### src/rtl/seg_scan_ctrl_pkg.sv
`default_nettype none
// ============================================================================
// Module  : seg_scan_ctrl_pkg
// Brief   : Shared types and constants for the seven-segment scan controller.
// Revision: 1.0  initial release
// ============================================================================
package seg_scan_ctrl_pkg;

    // Scan controller phases
    typedef enum logic [1:0] {
        IDLE = 2'd0,
        SHOW = 2'd1,
        GAP  = 2'd2
    } scan_state_t;

    // Last digit position in a frame
    localparam logic [2:0] POS_LAST = 3'd7;

endpackage : seg_scan_ctrl_pkg
`default_nettype wire

### src/rtl/seg_scan_presc.sv
`default_nettype none
// ============================================================================
// Module  : seg_scan_presc
// Brief   : Terminal-count prescaler. Counts 0..limit and flags tc on the
//           last count, then wraps to 0. clr forces the count to 0.
// Revision: 1.0  initial release
// ============================================================================
module seg_scan_presc
    import seg_scan_ctrl_pkg::*;
#(
    parameter int CNT_W = 17
) (
    input  logic             clk,
    input  logic             rst_n,
    input  logic             clr,
    input  logic [CNT_W-1:0] limit,
    output logic             tc
);

    localparam logic [CNT_W-1:0] c_one = {{(CNT_W-1){1'b0}}, 1'b1};

    logic [CNT_W-1:0] r_cnt;

    // tc marks the final cycle of the current phase
    assign tc = (r_cnt == limit);

    // Count up, restarting at 0 after the terminal count or on clear
    always_ff @(posedge clk or negedge rst_n) begin
        if (!rst_n) begin
            r_cnt <= '0;
        end else if (clr || tc) begin
            r_cnt <= '0;
        end else begin
            r_cnt <= r_cnt + c_one;
        end
    end

endmodule : seg_scan_presc
`default_nettype wire

### src/rtl/seg_scan_ctrl.sv
`default_nettype none
// ============================================================================
// Module  : seg_scan_ctrl
// Brief   : 8-digit time-multiplexed seven-segment scan controller with
//           per-digit enable, leading-zero suppression, blanking gaps and
//           tear-free value updates at frame boundaries.
// Revision: 1.0  initial release
// ============================================================================
module seg_scan_ctrl
    import seg_scan_ctrl_pkg::*;
#(
    parameter int SCAN_DIV = 100000,
    parameter int GAP_CYC  = 1000,
    parameter int CNT_W    = 17
) (
    input  logic        clk,
    input  logic        rst_n,
    input  logic        enable,
    input  logic [31:0] value,
    input  logic        load,
    input  logic [7:0]  digit_en,
    input  logic        lz_en,
    output logic [3:0]  dig,
    output logic [2:0]  pos,
    output logic        blank,
    output logic        frame_done
);

    localparam logic [CNT_W-1:0] c_show_lim = CNT_W'(SCAN_DIV - 1);
    localparam logic [CNT_W-1:0] c_gap_lim  = CNT_W'(GAP_CYC - 1);

    scan_state_t      r_state;
    logic [31:0]      r_pending;
    logic [31:0]      r_active;
    logic [3:0]       r_dig;
    logic [2:0]       r_pos;
    logic             r_blank;
    logic             r_frame_done;

    logic             w_tc;
    logic             w_presc_clr;
    logic [CNT_W-1:0] w_limit;
    logic             w_xfer;
    logic [31:0]      w_active_nxt;
    logic [2:0]       w_pos_nxt;
    logic [3:0]       w_dig_nxt;
    logic [7:0]       w_lz_mask;
    logic             w_slot_blank;

    // One prescaler times both phases; the limit follows the current phase
    assign w_presc_clr = (r_state == IDLE) || !enable;
    assign w_limit     = (r_state == GAP) ? c_gap_lim : c_show_lim;

    seg_scan_presc #(
        .CNT_W (CNT_W)
    ) u_presc (
        .clk   (clk),
        .rst_n (rst_n),
        .clr   (w_presc_clr),
        .limit (w_limit),
        .tc    (w_tc)
    );

    // The displayed value is only replaced on IDLE exit or the 7->0 wrap,
    // so a frame never mixes two values.
    assign w_xfer       = enable && ((r_state == IDLE) ||
                          ((r_state == GAP) && w_tc && (r_pos == POS_LAST)));
    assign w_active_nxt = w_xfer ? r_pending : r_active;

    // Position for the next cycle; 3-bit increment wraps 7 back to 0
    assign w_pos_nxt = (r_state == IDLE)            ? 3'd0 :
                       ((r_state == GAP) && w_tc)   ? (r_pos + 3'd1) :
                                                      r_pos;

    // Outputs are registered, so slot content is computed from next-cycle
    // position and value.
    assign w_dig_nxt = w_active_nxt[{w_pos_nxt, 2'b00} +: 4];

    // Leading-zero mask: position k is a leading zero when every nibble from
    // k upward is zero. Position 0 is never suppressed.
    assign w_lz_mask[0] = 1'b0;
    for (genvar k = 1; k < 8; k++) begin : g_lz
        assign w_lz_mask[k] = (w_active_nxt[31:4*k] == '0);
    end

    assign w_slot_blank = ~digit_en[w_pos_nxt] | (lz_en & w_lz_mask[w_pos_nxt]);

    // Pending register captures every load strobe, independent of scanning
    always_ff @(posedge clk or negedge rst_n) begin
        if (!rst_n) begin
            r_pending <= '0;
        end else if (load) begin
            r_pending <= value;
        end
    end

    // Scan FSM with registered display outputs
    always_ff @(posedge clk or negedge rst_n) begin
        if (!rst_n) begin
            r_state      <= IDLE;
            r_active     <= '0;
            r_dig        <= '0;
            r_pos        <= '0;
            r_blank      <= 1'b1;
            r_frame_done <= 1'b0;
        end else begin
            r_frame_done <= 1'b0;
            if (!enable) begin
                r_state <= IDLE;
                r_pos   <= '0;
                r_blank <= 1'b1;
            end else begin
                case (r_state)
                    IDLE: begin
                        r_state  <= SHOW;
                        r_active <= w_active_nxt;
                        r_pos    <= w_pos_nxt;
                        r_dig    <= w_dig_nxt;
                        r_blank  <= w_slot_blank;
                    end
                    SHOW: begin
                        if (w_tc) begin
                            r_state <= GAP;
                            r_blank <= 1'b1;
                        end else begin
                            // digit_en / lz_en are live during the slot
                            r_dig   <= w_dig_nxt;
                            r_blank <= w_slot_blank;
                        end
                    end
                    GAP: begin
                        if (w_tc) begin
                            r_state  <= SHOW;
                            r_active <= w_active_nxt;
                            r_pos    <= w_pos_nxt;
                            r_dig    <= w_dig_nxt;
                            r_blank  <= w_slot_blank;
                            if (r_pos == POS_LAST) begin
                                r_frame_done <= 1'b1;
                            end
                        end
                    end
                    default: begin
                        r_state <= IDLE;
                        r_pos   <= '0;
                        r_blank <= 1'b1;
                    end
                endcase
            end
        end
    end

    assign dig        = r_dig;
    assign pos        = r_pos;
    assign blank      = r_blank;
    assign frame_done = r_frame_done;

endmodule : seg_scan_ctrl
`default_nettype wire

### config.mk
export PLATFORM = ihp-sg13g2
export DESIGN_NAME = seg_scan_ctrl
export DESIGN_NICKNAME = d
export VERILOG_FILES = /design/src/rtl/seg_scan_ctrl_pkg.sv /design/src/rtl/seg_scan_presc.sv /design/src/rtl/seg_scan_ctrl.sv
export SDC_FILE = /design/constraint.sdc
export NUM_CORES = 1
export LEC_CHECK = 0
export BUFFER_PORTS_ARGS = -buffer_cell sg13g2_buf_2
export CORE_MARGIN = 22
export CORE_UTILIZATION = 40
export DETAILED_ROUTE_END_ITERATION = 10
export GPL_ROUTABILITY_DRIVEN = 0
export GPL_TIMING_DRIVEN = 0
export PLACE_DENSITY = 0.58
export SETUP_SLACK_MARGIN = 0.05
export SYNTH_ARGS = -nofsm -noshare
export SYNTH_HDL_FRONTEND = slang
export SYNTH_HIERARCHICAL = 1
export SYNTH_SLANG_ARGS = --single-unit
### constraint.sdc
create_clock -name clk -period 3.5 [get_ports clk]
set_input_delay 0.7 -clock clk [delete_from_list [all_inputs] [get_ports clk]]
set_output_delay 0.7 -clock clk [all_outputs]
set_load 0.01 [all_outputs]
==> metrics.csv, run 1 <==
metric,value,unit
run status,"finished, violations left",
failing checks,max-fanout violations,
"Seq/Total Area, Yosys",50.95,%
initial cell density of the core,40.46,%
Worst Hold Class,reg -> reg,
proportion of layout cells with a drive suffix above 1,18.51,%
yosys warns,4,
Nets,605,
fin. max-slew vios,0,
maxcap violations,0,
Max clock buf depth,2,
Clock Skews,0.01023,ns
total global routing track utilization,6.677,%
"Avg Cell Area, Syn",20.02,um^2
Routed Antenna Nets,0,
TritonCTS buffer count,17,
Antenna Diode Count,0,
# IOs,54,
critical path endpoint category,flip-flop,
DIE HEIGHT,192.7,um
Slew @ Worst Pin,0.4273,ns
Worst Path Required,3.68,ns
row count,39,
Crit Path Class,reg -> reg,
setup violators final,0,
dpl hpwl,13.81,mm
final wirelength,17.75,mm
Remaining DRCs,0,
Cell variety after synth,36,
"Cell Area, Synth",8847,um^2
worst skew pair latency,0.30,ns
Routed WL per cell,31.58,um
Clock transition at path regs,0.03,ns
first-pass GRT wire length,27.63,mm
Synth Flop Type,dfrbpq_1,
CTS tree,done,
Fmax,314.3,MHz
Synth Register Bits,92,
total grt overflow,0,
peak supply drop,4.724,mV
area delta synth->final,18.31,%
Cell Pwr Density,268.9,nW/um^2
hold slack,0.2957,ns
max-fanout violation count,1,
Root Buffer,buf_8,
H-tree levels,4,
type of origin of the critical path,flip-flop,
fin crit share,90.91,%
"commonest non-fill, non-tap cell in the layout",dfrbpq_1,
hold buffers post-CTS,0,
die width,192.7,um
Taps Inserted,0,
die area,37140,um^2
initial antenna violation count,0,
crit path max fanout,8,
Port Buffers,52,
slew margin rel.,82.96,%
Gate Count Post-Synth,442,
most frequent cells in the layout,"dfrbpq_1 (92), mux2_1 (69), buf_2 (62)",
Pre-Repair DR Iteration Count,5,
vias,3630,
Vias per Instance,6.459,
unrepaired setup endpoints after global routing,false,
LEAKAGE,780.4,nW
arrival time at the worst endpoint,3.36,ns
core area,21870,um^2
largest net degree at the start of global routing,17,
vias in the first global route,3966,
Period minus WS final,3.182,ns
Clock Sink Count,92,
drt first-iter violations,231,
final design utilization,47.87,%
fillers,1249,
Final Hold Viols,0,
==> power by group <==
| part | internal [mW] | switching (mW) |
|---|---|---|
| clock | 0.687 | 0.321 |
| combinational | 0.118 | 0.0919 |
| sequential | 1.54 | 0.0519 |
| total | 2.35 | 0.464 |
==> final timing paths <==
path	startpoint	cells past startpoint	slack, ns	endpoint
worst min-delay path	r_active[3]	2	0.30	r_active[3]
worst min register to register	r_active[3]	2	0.30	r_active[3]
worst max register to register	r_state[0]	20	0.32	r_active[15]
min in group asynchronous	rst_n	3	0.93	r_pending[6]
max in group asynchronous	rst_n	5	1.99	r_pending[30]
worst max-delay path	r_state[0]	20	0.32	r_active[15]
==> Yosys cell counts, types with 5 or more instances <==
| library cell | count | area share [%] |
|---|---|---|
| nand4_1 | 13 | 1.6 |
| xor2_1 | 6 | 0.98 |
| nand2_1 | 22 | 1.8 |
| or3_1 | 5 | 0.72 |
| xnor2_1 | 17 | 2.8 |
| a22oi_1 | 9 | 1.1 |
| mux2_1 | 69 | 14 |
| nor2b_1 | 8 | 0.82 |
| mux2_2 | 6 | 1.4 |
| dfrbpq_1 | 92 | 51 |
| buf_8 | 8 | 2.1 |
| nand3_1 | 10 | 1.0 |
| nand2b_1 | 19 | 1.9 |
| a21oi_1 | 10 | 1.0 |
| a21o_1 | 6 | 0.86 |
| and4_1 | 5 | 0.82 |
| and2_1 | 10 | 1.0 |
| nor2_1 | 12 | 0.98 |
| inv_1 | 25 | 1.5 |
| a221oi_1 | 19 | 3.1 |
| or2_1 | 5 | 0.51 |
| nor3_1 | 5 | 0.51 |
| buf_1 | 9 | 0.74 |
| nor4_1 | 13 | 1.6 |
| o21ai_1 | 16 | 1.6 |
==> registers in the layout, summed over array words and instances, names as in the netlist <==
| register | count |
|---|---|
| blank | 1 |
| frame_done | 1 |
| pos | 3 |
| r_state | 2 |
| r_pending | 32 |
| r_active | 32 |
| dig | 4 |
| u_presc/r_cnt | 17 |
==> timing repair <==
item                                    CTS  global route
resized for setup                         6             7
setup buffers                             2             0
endpoints found under the setup margin   15            13
==> worst max-delay path, stage by stage, from the launching register on <==
cell	delay, ns
dfrbpq_1	0.22
nand2b_1	0.14
buf_2	0.16
inv_2	0.10
xnor2_1	0.11
nand4_1	0.12
nor4_2	0.20
buf_4	0.18
buf_8	0.09
buf_2	0.13
and2_1	0.14
nand4_1	0.09
buf_2	0.11
a21oi_2	0.15
buf_8	0.12
buf_2	0.16
buf_8	0.12
buf_1	0.19
buf_4	0.17
buf_2	0.16
mux2_1	0.20
==> metal layers <==
layer	vias up	routed length, um	global-route usage [%]
Metal4	0	367	0.04884
Metal2	1688	9711	17.17
Metal1	1902	-	-
Metal3	40	7671	10.29
Metal5	-	0	0
==> layout make-up <==
type	instances	area (um^2)	share of cell area (%)
flip-flops and latches	92	4507	43.06
tie cells	9	65.32	0.6240
plain buffers	23	330.2	3.155
repair buffers	92	791.1	7.558
clock buffers	17	749.3	7.159
inverters	25	137.9	1.317
multi-input cells	300	3865	36.92
clock inverters	4	21.77	0.2080
==> cells by family after synthesis <==
group,count (synthesis),share of synthesized area [%]
simple gates,138,15.20
flops,92,50.95
mux,78,16.80
compound gates,61,7.913
buf+inv,48,5.209
xor+xnor,23,3.774
other cells,2,0.1641
==> per-stage QoR <==
stage	cell area [um^2]	setup TNS, ns	total power [mW]	setup slack [ns]	instances
floorplan	8898	0	1.724	0.9844	449
global placement	9370	0	1.805	0.2415	501
detailed placement	9645	-3.711	1.816	-0.3142	539
CTS	10440	0	2.834	0.1057	562
global route	10470	0	2.901	0.07128	562
finish	10470	0	2.815	0.3183	562
Note: power is estimated with default switching activity, not from simulation.
==> run 2, diff against run 1 <==
==> constraint.sdc (replaced) <==
create_clock -name clk -period 3.85 [get_ports clk]
set_input_delay 0.77 -clock clk [delete_from_list [all_inputs] [get_ports clk]]
set_output_delay 0.77 -clock clk [all_outputs]
set_load 0.01 [all_outputs]
==> run 2 against run 1 <==
Net effect: the run still ends with max-fanout violations unresolved; sequential power fell by 9%; via count grew 0.11%; clock skew about the same; combinational power fell by 9.5%; highest routed layer unchanged.
==> metrics.csv, run 2 (synthesized netlist as in run 1, its figures left out) <==
metric,value,unit
largest net degree at the start of global routing,17,
proportion of layout cells with a drive suffix above 1,17.62,%
Remaining DRCs,0,
Post-Place Cell Area,9645,um^2
"slowest stage delay, CP",0.23,ns
fillers,1252,
Buffers & Inverters on Critical Path,12,
"Top cell by count, worst path",buf_1,
Worst Path Required,4.03,ns
slew margin rel.,83.05,%
unrepaired setup endpoints after global routing,false,
"commonest non-fill, non-tap cell in the layout",dfrbpq_1,
worst setup slack after layout,0.3866,ns
Post-Place Cells,539,
pre-CTS setup slack,0.03576,ns
peak supply drop,4.307,mV
critical path endpoint category,flip-flop,
Clock Sink Count,92,
TritonCTS buffer count,17,
fin. max-slew vios,0,
CP Cell Sequence,nand2b_1 -> buf_2 -> inv_2 -> xnor2_1 -> nand4_1 -> nor4_2 -> buf_1 -> buf_8 -> buf_1 -> and2_1 -> nand4_1 -> buf_2 -> a21oi_2 -> buf_8 -> buf_1 -> buf_8 -> buf_1 -> buf_4 -> buf_2 -> mux2_1,
failing checks,max-fanout violations,
crit path max fanout,8,
type of origin of the critical path,flip-flop,
Clock transition at path regs,0.03,ns
final design utilization,47.76,%
area delta synth->final,18.03,%
Taps Inserted,0,
critical path's slowest cell,buf_1,
Multi-input gate area,3865,um^2
DIE HEIGHT,192.7,um
die width,192.7,um
Max clock buf depth,2,
maxcap violations,0,
vias,3634,
Routed Antenna Nets,0,
dpl hpwl,13.81,mm
Routed WL per cell,31.58,um
most frequent cells in the layout,"dfrbpq_1 (92), mux2_1 (69), buf_2 (60)",
initial cell density of the core,40.46,%
Crit. Startpoint,r_state[0],
Reg area,4507,um^2
reg2reg start,r_state[0],
drt first-iter violations,216,
LEAKAGE,781.1,nW
Fmax,288.7,MHz
Finished Cell Area,10440,um^2
arrival time at the worst endpoint,3.64,ns
max-fanout violation count,1,
first-pass GRT wire length,27.65,mm
Port Buffers,52,
H-tree levels,4,
Nets,605,
Vias per Instance,6.466,
Layout Cells excl Fill,562,
CP top delay family,buffers and inverters,
worst skew pair latency,0.30,ns
HP Start,r_active[3],
TNS Setup,0,ns
FF-to-FF setup slack,0.39,ns
biggest regs,"r_active: 32 flops, r_pending: 32 flops, u_presc/r_cnt: 17 flops",
die area,37140,um^2
initial antenna violation count,0,
total grt overflow,0,
Period minus WS final,3.463,ns
final wirelength,17.75,mm
vias in the first global route,3969,
Pre-Repair DR Iteration Count,4,
hold buffers post-CTS,0,
total global routing track utilization,6.679,%
hold slack,0.2956,ns
fin crit share,89.96,%
Cell Pwr Density,245.0,nW/um^2
Worst Hold Class,reg -> reg,
Slew @ Worst Pin,0.4251,ns
Tot Pwr,2.559,mW
Antenna Diode Count,0,
CTS tree,done,
# IOs,54,
Crit Path Class,reg -> reg,
Root Buffer,buf_8,
Clock Skews,0.01032,ns
core area,21870,um^2
row count,39,
run status,"finished, violations left",
setup violators final,0,
Final Hold Viols,0,
-- run 2: changes by cell type in the layout (fill, tap and decap cells not counted) --
cell   change
buf_4      -3
buf_1      +5
buf_2      -2
-- run 2: what timing repair did --
item                       4_1_cts  5_1_grt
setup buffers                    2        0
resized for setup                1        4
setup endpoints to repair       12       13
pin swaps                        0        0
-- run 2: per-layer routing --
metal | wire (um) | global-route usage, % | share of wire, %
Metal5 | 0 | 0 | 0
Metal4 | 283 | 0.04884 | 1.6
Metal3 | 7661 | 10.30 | 43
Metal2 | 9801 | 17.17 | 55
-- run 2: worst paths after layout --
check | to | cells past startpoint
min in group asynchronous | r_pending[12] | 3
hold reg to reg | r_active[3] | 2
setup reg to reg | r_active[15] | 20
setup / recovery | r_active[15] | 20
hold / removal | r_active[3] | 2
max in group asynchronous | r_pending[30] | 5
-- run 2: worst reg2reg max path, stage by stage (launching register included) --
cell      delay (ns)
dfrbpq_1        0.22
nand2b_1        0.14
buf_2           0.16
inv_2           0.10
xnor2_1         0.11
nand4_1         0.12
nor4_2          0.19
buf_1           0.23
buf_8           0.13
buf_1           0.18
and2_1          0.17
nand4_1         0.09
buf_2           0.11
a21oi_2         0.15
buf_8           0.12
buf_1           0.23
buf_8           0.15
buf_1           0.20
buf_4           0.17
buf_2           0.17
mux2_1          0.20
-- run 2: power by group --
group	switching (mW)	internal, mW
clock network	0.291	0.625
registers	0.0472	1.40
logic	0.0836	0.107
-- run 2: cell type report --
| class | count | area share (%) |
|---|---|---|
| Sequential cell | 92 | 43.16 |
| Timing Repair Buffer | 92 | 7.385 |
| Clock buffer | 17 | 7.176 |
| Inverter | 25 | 1.321 |
| Multi-Input combinational cell | 300 | 37.01 |
| Tie cell | 9 | 0.6255 |
| Buffer | 23 | 3.110 |
| Clock inverter | 4 | 0.2085 |
==> run 3, diff against run 2 <==
--- a/config.mk
+++ b/config.mk
@@ -6,6 +6,7 @@
 export NUM_CORES = 1
 export LEC_CHECK = 0
 export BUFFER_PORTS_ARGS = -buffer_cell sg13g2_buf_2
+export CORE_ASPECT_RATIO = 1.1
 export CORE_MARGIN = 22
 export CORE_UTILIZATION = 40
 export DETAILED_ROUTE_END_ITERATION = 10
==> run 3 against run 2 <==
Net effect: the flow still finishes with violations (max-fanout violations); non-clock buffer count decreased by 1; clock skew shrank 0.0074 ns; critical path type unchanged; final cell count decreased by 0.18%; utilization down 0.18 points; worst hold slack better by 0.0030 ns; clock-buffer cell count stayed put; worst setup slack worse by 0.055 ns; final area about the same; global-route usage is essentially flat; flip-flop and latch count stayed put; largest cell class unchanged; via count up 2.0%; die area hardly changed; critical endpoint is now r_active[16].
==> metrics.csv, run 3 (synthesized netlist as in run 1, its figures left out) <==
metric,value,unit
run status,"finished, violations left",
failing checks,max-fanout violations,
Period minus WS final,3.519,ns
Pre-Repair DR Iteration Count,4,
H-tree levels,4,
proportion of layout cells with a drive suffix above 1,17.65,%
TritonCTS buffer count,17,
drt first-iter violations,181,
type of origin of the critical path,flip-flop,
largest net degree at the start of global routing,17,
crit path max fanout,8,
initial antenna violation count,0,
fin crit share,91.40,%
LEAKAGE,785.2,nW
Clock Skews,0.002946,ns
dpl hpwl,13.98,mm
Port Buffers,52,
unrepaired setup endpoints after global routing,false,
die area,37160,um^2
biggest regs,"r_active: 32 flops, r_pending: 32 flops, u_presc/r_cnt: 17 flops",
Tot Pwr,2.560,mW
Cell Pwr Density,245.2,nW/um^2
maxcap violations,0,
Fmax,284.2,MHz
Max clock buf depth,2,
max-fanout violation count,1,
most frequent cells in the layout,"dfrbpq_1 (92), mux2_1 (69), buf_2 (59)",
fin. max-slew vios,0,
"commonest non-fill, non-tap cell in the layout",dfrbpq_1,
die width,185.8,um
# IOs,54,
first-pass GRT wire length,27.27,mm
Vias per Instance,6.610,
CTS tree,done,
slew margin rel.,82.16,%
initial cell density of the core,40.31,%
hold slack,0.2986,ns
Finished Cell Area,10440,um^2
total grt overflow,0,
Nets,604,
peak supply drop,7.625,mV
Clock Sink Count,92,
Antenna Diode Count,0,
Slew @ Worst Pin,0.4472,ns
Layout Cells excl Fill,561,
Taps Inserted,0,
final wirelength,17.83,mm
worst setup slack after layout,0.3312,ns
core area,21950,um^2
Routed Antenna Nets,0,
setup violators final,0,
Worst Hold Class,reg -> reg,
total global routing track utilization,6.655,%
Crit Path Class,reg -> reg,
vias,3708,
row count,41,
Post-Place Cells,539,
pre-CTS setup slack,0.003128,ns
area delta synth->final,18.01,%
Final Hold Viols,0,
fillers,1273,
final design utilization,47.57,%
Routed WL per cell,31.79,um
Post-Place Cell Area,9645,um^2
hold buffers post-CTS,0,
worst skew pair latency,0.30,ns
critical path endpoint category,flip-flop,
arrival time at the worst endpoint,3.70,ns
vias in the first global route,3857,
Remaining DRCs,0,
DIE HEIGHT,200.0,um
Clock transition at path regs,0.03,ns
TNS Setup,0,ns
Root Buffer,buf_8,
Worst Path Required,4.03,ns
==> run 3: changes by cell type in the layout (fill, tap and decap cells not counted) <==
cell / previous run / this run
buf_2: 60 / 59
buf_4: 3 / 4
buf_1: 44 / 43
==> run 3: layer usage <==
metal	GRT usage [%]	wire [um]	vias up
Metal5	0	0	-
Metal1	-	-	1905
Metal4	0	413	0
Metal3	10.13	7596	71
Metal2	17.34	9823	1732
==> run 3: cell type report <==
class | instances | area [um^2] | share of cell area, %
sequential | 92 | 4507 | 43.17
tie | 9 | 65.32 | 0.6256
multi-input combinational | 300 | 3865 | 37.02
clock inverter | 4 | 21.77 | 0.2085
timing repair buffer | 91 | 769.3 | 7.369
clock buffer | 17 | 749.3 | 7.178
buffer | 23 | 324.8 | 3.111
inverter | 25 | 137.9 | 1.321
==> run 3: final timing paths <==
path                        startpoint                to  slack (ns)  cells past startpoint
max reg2reg                 r_state[1]      r_active[16]        0.33                     20
min                        r_active[1]       r_active[1]        0.30                      2
max                         r_state[1]      r_active[16]        0.33                     20
min in group asynchronous        rst_n  u_presc/r_cnt[6]        0.85                      2
min reg2reg                r_active[1]       r_active[1]        0.30                      2
max in group asynchronous        rst_n      r_active[29]        2.41                      4
==> run 3: what timing repair did <==
item	CTS	global route
setup buffers	0	1
hold endpoints to repair	0	0
setup endpoints to repair	13	13
resized for setup	2	3
pin swaps	0	0
==> run 3: where the power goes <==
group / internal, mW / total, mW / switching, mW
Sequential: 1.40 / 1.45 / 0.0463
Clock: 0.624 / 0.919 / 0.294
Combinational: 0.107 / 0.190 / 0.0832
==> run 3: critical path: stages, from the launching register on <==
cell      delay [ns]
dfrbpq_1        0.25
nand2b_1        0.13
buf_1           0.21
inv_2           0.13
xnor2_1         0.11
nand4_1         0.12
nor4_2          0.19
buf_2           0.19
buf_8           0.10
buf_1           0.18
and2_1          0.17
nand4_1         0.12
buf_4           0.12
a21oi_2         0.14
buf_8           0.12
buf_1           0.25
buf_8           0.15
buf_1           0.18
buf_4           0.16
buf_2           0.16
mux2_1          0.19
